File: src/rtl/alu_pkg.sv
// rtl/alu_pkg.sv - shared ALU datapath types and constants for the sequential multiplier
package alu_pkg;

    localparam int ALU_WIDTH = 8;
    localparam int MUL_STEPS = 8;

    typedef enum logic [1:0] {
        IDLE = 2'd0,
        CALC = 2'd1,
        FIX  = 2'd2,
        DONE = 2'd3
    } mul_state_t;

endpackage

File: src/rtl/twos_compliment.sv
// rtl/twos_compliment.sv - operand negation stage: invert-plus-one ripple chain
module twos_compliment #(
    parameter int WIDTH = 8
) (
    input  logic [WIDTH-1:0] a,
    output logic [WIDTH-1:0] y
);

    // Adding 1 to ~a: each stage is a full adder with b=0, so carry only survives through zeros of a.
    logic [WIDTH-1:0] c;

    assign c[0] = 1'b1;

    genvar i;
    generate
        for (i = 0; i < WIDTH; i++) begin : g_bit
            assign y[i] = ~a[i] ^ c[i];
            if (i < WIDTH - 1) begin : g_carry
                assign c[i+1] = ~a[i] & c[i];
            end
        end
    endgenerate

endmodule

File: src/rtl/twos_compliment16.sv
// rtl/twos_compliment16.sv - 16-bit invert-plus-one chain used to re-apply the product sign
module twos_compliment16 (
    input  logic [15:0] a,
    output logic [15:0] y
);

    logic [15:0] c;

    assign c[0] = 1'b1;

    genvar i;
    generate
        for (i = 0; i < 16; i++) begin : g_bit
            assign y[i] = ~a[i] ^ c[i];
            if (i < 15) begin : g_carry
                assign c[i+1] = ~a[i] & c[i];
            end
        end
    endgenerate

endmodule

File: src/rtl/seq_signed_multiplier.sv
// rtl/seq_signed_multiplier.sv - 8x8 shift-and-add multiplier, signed operands when MUL_SIGNED_EN is defined
module seq_signed_multiplier
    import alu_pkg::*;
#(
    parameter int WIDTH = ALU_WIDTH
) (
    input  logic                 clk,
    input  logic                 rst,
    input  logic                 in_valid,
    output logic                 in_ready,
    input  logic [WIDTH-1:0]     A,
    input  logic [WIDTH-1:0]     B,
    output logic                 out_valid,
    input  logic                 out_ready,
    output logic [2*WIDTH-1:0]   P
);

    localparam int CW = $clog2(MUL_STEPS);

    mul_state_t           state, state_next;
    logic [WIDTH-1:0]     mag_a, mag_b;
    logic [WIDTH-1:0]     op_a, op_b;
    logic [2*WIDTH-1:0]   acc;
    logic [2*WIDTH-1:0]   addend;
    logic [2*WIDTH-1:0]   fix_val;
    logic [CW-1:0]        cnt;

`ifdef MUL_SIGNED_EN
    logic                 sign;
    logic [WIDTH-1:0]     neg_a, neg_b;
    logic [2*WIDTH-1:0]   neg_acc;

    twos_compliment #(.WIDTH(WIDTH)) u_neg_a (.a(A), .y(neg_a));
    twos_compliment #(.WIDTH(WIDTH)) u_neg_b (.a(B), .y(neg_b));
    twos_compliment16 u_neg_acc (.a(acc), .y(neg_acc));

    // 0x80 negates to itself, which read unsigned is the correct magnitude 128.
    assign op_a    = A[WIDTH-1] ? neg_a : A;
    assign op_b    = B[WIDTH-1] ? neg_b : B;
    assign fix_val = sign ? neg_acc : acc;

    always_ff @(posedge clk) begin
        if (rst) begin
            sign <= 1'b0;
        end else if (state == IDLE && in_valid) begin
            sign <= A[WIDTH-1] ^ B[WIDTH-1];
        end
    end
`else
    assign op_a    = A;
    assign op_b    = B;
    assign fix_val = acc;
`endif

    assign addend = mag_b[cnt] ? ({{WIDTH{1'b0}}, mag_a} << cnt) : '0;

    always_comb begin
        state_next = state;
        in_ready   = (state == IDLE);
        out_valid  = (state == DONE);
        case (state)
            IDLE: if (in_valid)                     state_next = CALC;
            CALC: if (cnt == CW'(MUL_STEPS - 1))    state_next = FIX;
            FIX:                                    state_next = DONE;
            DONE: if (out_ready)                    state_next = IDLE;
            default:                                state_next = IDLE;
        endcase
    end

    always_ff @(posedge clk) begin
        if (rst) begin
            state <= IDLE;
            mag_a <= '0;
            mag_b <= '0;
            acc   <= '0;
            cnt   <= '0;
            P     <= '0;
        end else begin
            state <= state_next;
            case (state)
                IDLE: begin
                    if (in_valid) begin
                        mag_a <= op_a;
                        mag_b <= op_b;
                        acc   <= '0;
                        cnt   <= '0;
                    end
                end
                CALC: begin
                    acc <= acc + addend;
                    cnt <= cnt + 1'b1;
                end
                FIX: P <= fix_val;
                default: ;
            endcase
        end
    end

endmodule

File: config.mk
export PLATFORM = asap7
export DESIGN_NAME = seq_signed_multiplier
export DESIGN_NICKNAME = d
export VERILOG_FILES = /design/src/rtl/alu_pkg.sv /design/src/rtl/twos_compliment.sv /design/src/rtl/twos_compliment16.sv /design/src/rtl/seq_signed_multiplier.sv
export SDC_FILE = /design/constraint.sdc
export NUM_CORES = 1
export LEC_CHECK = 0
export BUFFER_PORTS_ARGS = -buffer_cell BUFx3_ASAP7_75t_R
export CAP_MARGIN = 20
export CORE_UTILIZATION = 25
export CORNER = BC
export CTS_BUF_LIST = BUFx8_ASAP7_75t_R
export DETAILED_ROUTE_END_ITERATION = 10
export PLACE_DENSITY = 0.41
export SLEW_MARGIN = 40
export SYNTH_ARGS = -nofsm -noshare
export SYNTH_HDL_FRONTEND = slang
export SYNTH_HIERARCHICAL = 1
export SYNTH_MINIMUM_KEEP_SIZE = 0
export SYNTH_SLANG_ARGS = --single-unit
File: constraint.sdc
# times in ps, capacitances in fF
create_clock -name clk -period 430 [get_ports clk]
set_input_delay 43 -clock clk [delete_from_list [all_inputs] [get_ports clk]]
set_output_delay 43 -clock clk [all_outputs]
set_load 1 [all_outputs]
======== Yosys cells after proc, flatten, opt, wreduce, memory -nomap -nowiden ========
Index checks and enable logic that the tools add are counted.
word-level totals
  logic and storage cells ................. 33
  register bits ........................... 53
  input port bits ......................... 20
operators by class
  eq/ne operators ......................... 7
  $lt $le $gt $ge ......................... 1
  muxes and demuxes ....................... 11
  shifts and indexed selects .............. 1
  reductions and logical operators ........ 5
  add/sub/neg operators ................... 2
operators by type and width
  kind                 number
  $mux 16              2
  $pmux 16 s2          1
  $add 16x16->16       1
  $shl 8x3->16         1
  $pmux 2 s4           1
  $mux 2               3
  $pmux 3 s2           1
  $eq 2x2->1 const B   2
  $lt 3x4->1 const B   1
  $ne 2x2->1 const B   2
  $reduce_and 2->1     2
  $add 3x1->3 const B  1
  $bmux 1 s3           1
  $eq 3x3->1 const B   1
  $mux 3               1
  $reduce_and 3->1     1
  $eq 2x1->1 const B   1
  $logic_not 2->1      1
  $ne 2x1->1 const B   1
  $reduce_bool 2->1    1
  $mux 1               1

======== Longest topological paths before layout ========
Gate-level depths: netlist (run 1).
  depth in word-level cells ............... 5
  mapped depth ............................ 15

======== Least setup slack after synthesis (run 1) ========
OpenSTA, ideal clock, no wires.
  path type ............................... reg2reg
  start point ............................. register cnt[1]
  end point ............................... register acc[12]
  library setup time ...................... 15.3 ps
  cell stages (with the launch flop) ...... 15
  setup slack ............................. 99.1 ps
  path buffers ............................ 1
  data required time ...................... 414.7 ps
  data arrival time ....................... 315.6 ps
  cells stage by stage .................... DFFHQNx1 -> BUFx6f -> NAND2x1 -> OA211x2 -> AO21x1 -> AND2x2 -> FAx1 -> NOR2x1 -> MAJx2 -> AOI21x1 -> OR5x1 -> AO21x1 -> AO21x1 -> AND4x1 -> AO221x2
between the ends
  longest elaborated chain between the ends .. 5
  elaborated cells between the ends (all ways) .. 6
  classes of those cells .................. add/sub: 1; shift: 1; mux: 4
RTL lines
  what                          RTL line                     source
  start, declared               seq_signed_multiplier.sv:26  logic [CW-1:0] cnt;
  start signal, assigned        seq_signed_multiplier.sv:91  cnt <= cnt + 1'b1;
  $bmux 1 s3                    seq_signed_multiplier.sv:55  assign addend = mag_b[cnt] ? ({{WIDTH{1'b0}}, mag_a} << cnt) : '0;
  $mux 1 (not written as such)  seq_signed_multiplier.sv:55
  $mux 16 (*)                   seq_signed_multiplier.sv:55
  $add 16x16->16 (*)            seq_signed_multiplier.sv:90  acc <= acc + addend;
  $pmux 16 s2 (*)               seq_signed_multiplier.sv:80  case (state)
  end signal, assigned          seq_signed_multiplier.sv:90
  end, declared                 seq_signed_multiplier.sv:23  logic [2*WIDTH-1:0] acc;
Mark *: on every way between the ends. The rest lies on a longest branch, timed or not. The select of a mux whose other input is x is not followed.
A chain may end at the register's enable or synchronous reset.

======== Final worst setup path (run 1) ========
Ends and elaborated chain as after synthesis.

==> run summary, run 1 <==
Reg-to-reg slack, setup - 70 ps
Gr usage total - 0.0577
Worst-margin pin slew - 141 ps
TritonCTS buffer count - 5
Initial Utilization - 0.256
Fin Setup TNS - 0 ps
Total grt overflow - 0
Clock sinks - 53
Number of global-route vias before repair - 3940
Critical Path Source - cnt[1]
Peak VDD IR - 1.64 mV
DRT iter0 DRCs - 124
Clock Skew - 3.09 ps
Adder-Cell Fraction of Synth Area - 0.0355
Primary FF master, synth - DFFHQNx1
Die footprint - 294 µm²
Htree depth - 2
Comb power frac - 0.188
Slew HR - 0.560
Vias per cell - 7.23
Crit path arrival time - 392 ps
Clock Power Share - 0.307
P_sw - 116 µW
Dpl ws - 67.7 ps
Layout Nets - 501
Setup bufs post-CTS - 0
Final Cycle Share - 0.838
Clock root cell - BUFx8
Syn_nets - 481
Worst skew pair latency - 39 ps
First-pass GRT wire length - 2170 µm
R2R Path Start - cnt[1]
Synth Instances - 460
CP required - 461 ps
Largest family of logic cells by synthesized area - compound AO/OA/AOI/OAI gates
Die height - 17.2 µm
Input/output buffers - 37
Routability-driven placement congestion ratio - 0.543
Ys async rst share - 0
Share of cells above drive strength 1 - 0.421
Critical path class - reg2reg
Max-slew violation count - 0
Antenna Nets Post-Route - 0
Largest net degree at the start of global routing - 37
Avg Cell Area, Syn - 0.125 µm²
Total Wirelength - 1400 µm
TritonCTS clock tree - built
DR DRC count - 0
PD cells - 6330 nW/µm²
F_max - 2780 MHz
Post-DR wirelength/cell - 2.37 µm
MaxCap Viol Count - 0
Boundary pin count - 38
Vias - 4264
Worst r2r dst - acc[12]
Ant. Diodes - 0
Flop pwr share - 0.505
Switching share of power - 0.291
PnR worst setup slack - 69.6 ps
Setup crit end kind - register
Resize count post-CTS - 0
Worst Setup Start Kind - register
RSZ-0062 raised after global routing - no
Internal power - 283 µW
Post-CTS Hold Buffers - 0
Most frequent cells in the layout - 53 x DFFHQNx1, 47 x INVx1, 45 x OA211x2, 41 x AND2x2, 40 x BUFx3
Final Hold Viols - 0
Seq/Total Area, Yosys - 0.269
Post-synthesis simple-gate area fraction - 0.211
Number of synthesized register bits - 53
Worst-path clk slew - 16 ps
Outcome - finished clean
Netlist cell types - 39
Worst setup endpoint - acc[12]
XOR/XNOR share of the synthesized area - 0.0391
Synthesized area - 57.4 µm²
Most common cell after layout, fill and taps aside - DFFHQNx1
Compound-Gate Fraction of Synth Area - 0.365
Worst-case reg-to-reg path depth - 14
1st-pass router iterations - 2
Pleak - 0.0422 µW
Crit path max fanout - 25
Fillers - 1034
Min Clock Period, post-route - 360 ps
Area Growth Syn to Fin - 9.70%
HPWL Detailed - 1090 µm
Yosys warnings - 32
Hold Crit Class - in2reg
Core ar. - 225 µm²
Final setup fails - 0
Chip Width - 17.2 µm
# rows - 55
Bufs on Longest Clock Path - 2
worst max-delay path: stages, from the launching register on:
cell and delay [ps]:
DFFHQNx1 57, BUFx6f 27, NAND2x1 9, OA211x2 30, AO21x1 26, AND2x2 23
FAx1 29, NOR2x1 14, MAJx2 22, AOI21x1 13, OR5x1 23, AO21x1 19
AO21x1 18, AND4x1 22, AO221x2 16
flip-flops by register name (all words and copies together) (netlist names):
name / count
cnt: 3
P: 16
mag_a: 8
state: 2
acc: 16
mag_b: 8
worst min path at each step:
stage	depth (start not counted)	end	slack, ps	from
finish	2	cnt[1]	19	rst
floorplan	1	acc[2]	45	acc[2]
global route	2	acc[4]	18	rst
global placement	2	acc[3]	48	acc[3]
CTS	2	cnt[1]	17	rst
detailed placement	2	acc[15]	48	acc[15]
Yosys cell counts, drive strengths merged, types with 3 or more instances:
cell | count | area (µm²)
AND2 | 41 | 3.59
AND3 | 5 | 0.437
AND4 | 3 | 0.306
AO21 | 37 | 3.24
AO211 | 15 | 3.50
AO22 | 4 | 0.525
AO221 | 8 | 1.18
AO32 | 7 | 0.846
AOI21 | 14 | 1.63
BUF | 29 | 2.43
DFFHQN | 53 | 15.5
INV | 49 | 2.19
MAJ | 14 | 1.84
NAND2 | 32 | 2.80
NAND3 | 5 | 0.802
NOR2 | 11 | 0.962
OA21 | 14 | 1.43
OA211 | 45 | 5.25
OAI21 | 15 | 1.75
OAI22 | 7 | 1.02
OR2 | 4 | 0.350
OR3 | 21 | 1.84
OR4 | 4 | 0.408
XNOR2 | 12 | 1.92
per-stage QoR:
stage | total power, µW | hold slack (ps) | utilization | area (µm²) | instances
2_1_floorplan | 273 | 45.3 | - | 57.4 | 460
3_3_place_gp | 283 | 47.8 | 0.276 | 62.0 | 583
3_5_place_dp | 283 | 47.8 | 0.276 | 62.0 | 583
4_1_cts | 403 | 17.1 | 0.281 | 63.0 | 590
5_1_grt | 412 | 18.4 | 0.281 | 63.0 | 590
6_report | 399 | 18.8 | 0.281 | 63.0 | 590
metal layers:
| layer | track usage | wire (µm) |
|---|---|---|
| M2 | 0.137 | 621 |
| M6 | 0 | 0 |
| M4 | 0.0140 | 55 |
| M3 | 0.116 | 697 |
| M5 | 0.0122 | 23 |
| M7 | 0 | 0 |
power groups by stage:
stage                     Clock (µW)  Sequential [µW]  Combinational, µW
after floorplan                    0              204               68.4
after global placement             0              208               74.8
after detailed placement           0              208               74.9
after CTS                        126              202               75.2
after global routing             131              202               78.7
final                            123              202               74.8
cells by family after synthesis:
logic type / after synthesis
buffers and inverters: 78
and+or+nand+nor: 131
DFF: 53
AOI/OAI and AO/OA: 169
xor gates and xnor gates: 14
adders and majority gates: 15
cell type report:
class / count / area (µm²) / area share
clock buffers: 5 / 0.875 / 0.0139
flip-flops and latches: 53 / 15.5 / 0.245
inverters: 49 / 2.19 / 0.0347
well taps: 110 / 3.21 / 0.0509
repair buffers: 42 / 3.79 / 0.0602
multi-input cells: 329 / 37.4 / 0.593
clock inverters: 2 / 0.131 / 0.00208
Power figures use the tool's default switching activity.
==> inputs of run 2 (changes only) <==
--- a/config.mk
+++ b/config.mk
@@ -11,7 +11,7 @@
 export CORNER = BC
 export CTS_BUF_LIST = BUFx8_ASAP7_75t_R
 export DETAILED_ROUTE_END_ITERATION = 10
-export PLACE_DENSITY = 0.41
+export PLACE_DENSITY = 0.43
 export SLEW_MARGIN = 40
 export SYNTH_ARGS = -nofsm -noshare
 export SYNTH_HDL_FRONTEND = slang
==> constraint.sdc (replaced) <==
# times in ps, capacitances in fF
create_clock -name clk -period 295 [get_ports clk]
set_input_delay 29.5 -clock clk [delete_from_list [all_inputs] [get_ports clk]]
set_output_delay 29.5 -clock clk [all_outputs]
set_load 1 [all_outputs]
==> run 2 against run 1 <==
Net effect:
- the run now ends with negative setup slack unresolved
- highest routed layer unchanged
- power up 58%
- clock power up 64%
- critical path type unchanged
- non-clock buffer count up 70
- via count up 6.4%
- largest power group unchanged
- clock skew down 0.23 ps
- first-iteration DRC count down 29%
==> run summary, run 2 (synthesis gave the netlist of run 1 again) <==
Largest net degree at the start of global routing - 44
Post-DR wirelength/cell - 2.15 µm
Pleak - 0.0512 µW
DR DRC count - 0
Setup crit end kind - register
Failing checks - negative setup slack
CP required - 327 ps
Routability-driven placement congestion ratio - 0.566
Share of cells above drive strength 1 - 0.506
Area Growth Syn to Fin - 21.7%
Clock root cell - BUFx8
1st-pass router iterations - 6
Worst-margin pin slew - 114 ps
PD cells - 9040 nW/µm²
Gr usage total - 0.0585
Die footprint - 294 µm²
Number of global-route vias before repair - 4293
Post-CTS Hold Buffers - 0
Die height - 17.2 µm
Clock Skew - 2.86 ps
Total grt overflow - 0
Final Power - 632 µW
Critical path class - reg2reg
Initial Utilization - 0.256
CP most frequent cell - AO21x1
F_max - 3150 MHz
# rows - 55
Vias per cell - 6.86
Bufs on Longest Clock Path - 2
Chip Width - 17.2 µm
Outcome - finished with violations
MaxCap Viol Count - 0
TritonCTS buffer count - 5
Ant. Diodes - 0
DRT iter0 DRCs - 88
Most frequent cells in the layout - 105 x BUFx3, 53 x DFFHQNx1, 47 x INVx1, 45 x OA211x2, 39 x AND2x2
Core ar. - 225 µm²
Total Wirelength - 1420 µm
Slowest cell on crit path - DFFHQNx1
Slew HR - 0.645
Final Hold Viols - 0
RSZ-0062 raised after global routing - yes
Crit path arrival time - 350 ps
Peak VDD IR - 3.21 mV
HPWL Detailed - 1150 µm
Final core utilization - 0.311
Crit path max fanout - 3
Final Cycle Share - 1.08
PnR worst setup slack - -22.8 ps
Worst-path clk slew - 16 ps
Boundary pin count - 38
Hold Crit Class - in2reg
Dpl ws - -25.2 ps
Layout Nets - 571
Antenna Nets Post-Route - 0
First-pass GRT wire length - 2220 µm
Most common cell after layout, fill and taps aside - BUFx3
Htree depth - 2
Worst Setup Start Kind - register
Final setup fails - 10
Input/output buffers - 37
TritonCTS clock tree - built
Worst-path cell chain - BUFx3 -> NAND2x2 -> OA211x2 -> AO21x2 -> AND2x4 -> FAx1 -> NOR2x1 -> MAJx2 -> AOI21x1 -> OR5x1 -> AO21x1 -> AO21x1 -> AND4x1 -> AO221x2
Worst skew pair latency - 40 ps
Fillers - 1089
Vias - 4536
Min Clock Period, post-route - 318 ps
CP peak stage delay - 45 ps
Max-slew violation count - 0
Clock sinks - 53
Biggest regs - P: 16 flops, acc: 16 flops
## run 2: cell types whose count changed in the layout (fill, tap and decap cells not counted), sizes merged
cell and delta:
BUF +71
## run 2: worst paths after layout
path	slack, ps	endpoint	cells past startpoint	startpoint
worst max-delay path	-23	acc[12]	14	cnt[1]
worst min-delay path	5	acc[4]	2	rst
worst max register to register	-23	acc[12]	14	cnt[1]
worst min register to register	48	acc[15]	2	acc[15]
## run 2: final cells by class
cell class | count | area [µm²] | share of cell area
Multi-Input combinational cell | 329 | 37.6 | 0.538
Sequential cell | 53 | 15.5 | 0.221
Timing Repair Buffer | 112 | 10.1 | 0.145
Tap cell | 110 | 3.21 | 0.0459
Clock inverter | 2 | 0.219 | 0.00313
Inverter | 49 | 2.20 | 0.0315
Clock buffer | 6 | 1.05 | 0.0150
## run 2: per-stage QoR
step	std cells	area [µm²]	hold slack, ps	TNS (ps)
2_1_floorplan	460	57.5	40.6	-115
3_3_place_gp	647	67.8	47.9	-136
3_5_place_dp	647	67.8	47.5	-154
4_1_cts	655	69.2	3.67	-114
5_1_grt	661	69.9	5.01	-229
6_report	661	69.9	5.29	-123
## run 2: what timing repair did
| action | CTS | global route |
|---|---|---|
| endpoints found under the setup margin | 10 | 11 |
| pin swaps | 1 | 19 |
| resized for setup | 5 | 6 |
| setup buffers | 0 | 6 |
| gates cloned | 0 | 0 |
## run 2: routing by layer
layer	vias to the layer above	wire (µm)	part of all wire	global-route usage
M7	-	0	0	0
M5	0	28	0.020	0.0121
M1	1825	-	-	-
M2	2514	602	0.42	0.135
M4	28	73	0.051	0.0139
M3	169	714	0.50	0.121
M6	0	0	0	0
## run 2: critical path, delay by kind of cell, from the launching register on
| family | cells | cell delay [ps] |
|---|---|---|
| simple gates | 5 | 79 |
| compound gates | 6 | 119 |
| fa+ha+maj | 2 | 47 |
| flops | 1 | 45 |
| buf+inv | 1 | 18 |
## run 2: power by group
group	internal [µW]	switching, µW	leakage, µW
clock	98.5	104	0.00109
combinational	72.0	70.1	0.0414
sequential	280	6.89	0.00867
==> inputs of run 3 (changes only) <==
--- a/config.mk
+++ b/config.mk
@@ -5,13 +5,13 @@
 export SDC_FILE = /design/constraint.sdc
 export NUM_CORES = 1
 export LEC_CHECK = 0
-export BUFFER_PORTS_ARGS = -buffer_cell BUFx3_ASAP7_75t_R
 export CAP_MARGIN = 20
 export CORE_UTILIZATION = 25
 export CORNER = BC
 export CTS_BUF_LIST = BUFx8_ASAP7_75t_R
 export DETAILED_ROUTE_END_ITERATION = 10
-export PLACE_DENSITY = 0.43
+export DONT_BUFFER_PORTS = 1
+export PLACE_DENSITY = 0.4
 export SLEW_MARGIN = 40
 export SYNTH_ARGS = -nofsm -noshare
 export SYNTH_HDL_FRONTEND = slang
==> constraint.sdc (replaced) <==
# times in ps, capacitances in fF
create_clock -name clk -period 404 [get_ports clk]
set_input_delay 40.4 -clock clk [delete_from_list [all_inputs] [get_ports clk]]
set_output_delay 40.4 -clock clk [all_outputs]
set_load 1 [all_outputs]
==> run 3 against run 2 <==
Net effect:
- the flow now finishes without violations
- fmax down 7.2%
- combinational power down 49%
- worst hold slack better by 1.3 ps
- non-clock buffer count down 105
- final cell count down 16%
- clock skew up 1.4 ps
- routed wire length down 3.0%
- register-to-register slack better by 84 ps
- via count down 9.7%
- sequential power down 25%
- clock power down 32%
- critical endpoint is now acc[14]
- highest routed layer unchanged
==> run summary, run 3 (synthesis gave the netlist of run 1 again) <==
PD cells - 7090 nW/µm²
Hold slack - 6.55 ps
Largest net degree at the start of global routing - 38
Chip Width - 17.2 µm
TritonCTS buffer count - 5
Max-slew violation count - 0
Final Cycle Share - 0.847
TritonCTS clock tree - built
Top layer in use - M5
Bufs on Longest Clock Path - 2
Worst-margin pin slew - 138 ps
HPWL Detailed - 1070 µm
Layout Nets - 466
Worst Hold End - acc[10]
Most frequent cells in the layout - 53 x DFFHQNx1, 47 x INVx1, 45 x OA211x2, 41 x AND2x2, 37 x AO21x1
Clock root cell - BUFx8
Worst-case reg-to-reg path depth - 13
Most common cell after layout, fill and taps aside - DFFHQNx1
Clock Skew - 4.29 ps
M4 wire length - 72 µm
Worst-path clk slew - 15 ps
Min Clock Period, post-route - 342 ps
Critical path class - reg2reg
Critical Path Source - cnt[1]
Crit path arrival time - 371 ps
Outcome - finished clean
Setup bufs post-CTS - 0
Total grt overflow - 0
Vias per cell - 7.37
Fin Setup TNS - 0 ps
# rows - 55
Antenna Nets Post-Route - 0
Die footprint - 294 µm²
DRT iter0 DRCs - 126
Hold Crit Class - in2reg
CP peak stage delay - 62 ps
Area Growth Syn to Fin - 4.47%
Total Wirelength - 1380 µm
Worst r2r dst - acc[14]
Crit path max fanout - 10
Clock sinks - 53
Number of global-route vias before repair - 3765
R2R Path Start - cnt[1]
Input/output buffers - 0
Final Power - 425 µW
Routability-driven placement congestion ratio - 0.536
Post-DR wirelength/cell - 2.47 µm
Biggest regs - P: 16 flops, acc: 16 flops
Pleak - 0.0393 µW
WL M2 - 597 µm
Worst skew pair latency - 41 ps
Gr usage total - 0.0564
Htree depth - 2
Setup crit end kind - register
Initial Utilization - 0.256
Reg-to-reg slack, setup - 62 ps
Die height - 17.2 µm
Slew HR - 0.570
Worst Setup Start Kind - register
DR DRC count - 0
Final setup fails - 0
Share of cells above drive strength 1 - 0.377
Worst-path cell chain - NAND2x1 -> OA211x2 -> AO21x1 -> AND2x2 -> FAx1 -> NOR2x1 -> MAJx2 -> AOI21x1 -> OR5x1 -> AO21x1 -> AOI21x1 -> OR4x1 -> NAND3x1
CP required - 433 ps
Hold path start - rst
Worst Hold Depth - 2
MaxCap Viol Count - 0
Peak VDD IR - 2.11 mV
Post-CTS Hold Buffers - 1
Ant. Diodes - 0
Vias - 4096
Boundary pin count - 38
Resize count post-CTS - 0
F_max - 2920 MHz
1st-pass router iterations - 2
First-pass GRT wire length - 2100 µm
Slowest cell on crit path - DFFHQNx1
Core ar. - 225 µm²
M3 routed WL - 679 µm
RSZ-0062 raised after global routing - no
Final Hold Viols - 0
[run 3: per-stage QoR]
| stage | setup WS [ps] | instance area (µm²) | util | cells |
|---|---|---|---|---|
| 2_1_floorplan | 73.1 | 57.4 | - | 460 |
| 3_3_place_gp | 65.0 | 58.8 | 0.262 | 547 |
| 3_5_place_dp | 59.9 | 58.8 | 0.262 | 547 |
| 4_1_cts | 64.1 | 60.0 | 0.267 | 556 |
| 5_1_grt | 50.3 | 60.0 | 0.267 | 556 |
| 6_report | 61.7 | 60.0 | 0.267 | 556 |
[run 3: critical path: cells and delay by family (launching register included)]
family | cells | cell delay [ps]
AOI/OAI and AO/OA | 5 | 102
adders and majority gates | 2 | 51
and+or+nand+nor | 6 | 114
DFF | 1 | 62
[run 3: final cells by class]
cell class	instances	area (µm²)
clock inverters	3	0.262
well taps	110	3.21
repair buffers	7	0.656
inverters	49	2.19
clock buffers	5	0.875
multi-input cells	329	37.4
flip-flops and latches	53	15.5
fillers	1015	165
[run 3: layer usage]
layer  vias up  track usage
M7           -            0
M4          26       0.0160
M6           0            0
M5           0       0.0118
M2        2325        0.129
M3         130        0.115
M1        1615            -
[run 3: where the power goes]
part / internal, µW / switching [µW]
logic: 32.8 / 40.2
clock network: 61.3 / 77.0
registers: 205 / 9.50
total: 299 / 127
[run 3: worst max path at each step]
stage | to | slack [ps] | cells after the start
after floorplan | acc[12] | 73 | 14
after global placement | acc[12] | 65 | 13
after detailed placement | acc[12] | 60 | 13
after CTS | acc[12] | 64 | 13
after global routing | acc[12] | 50 | 13
final | acc[14] | 62 | 13
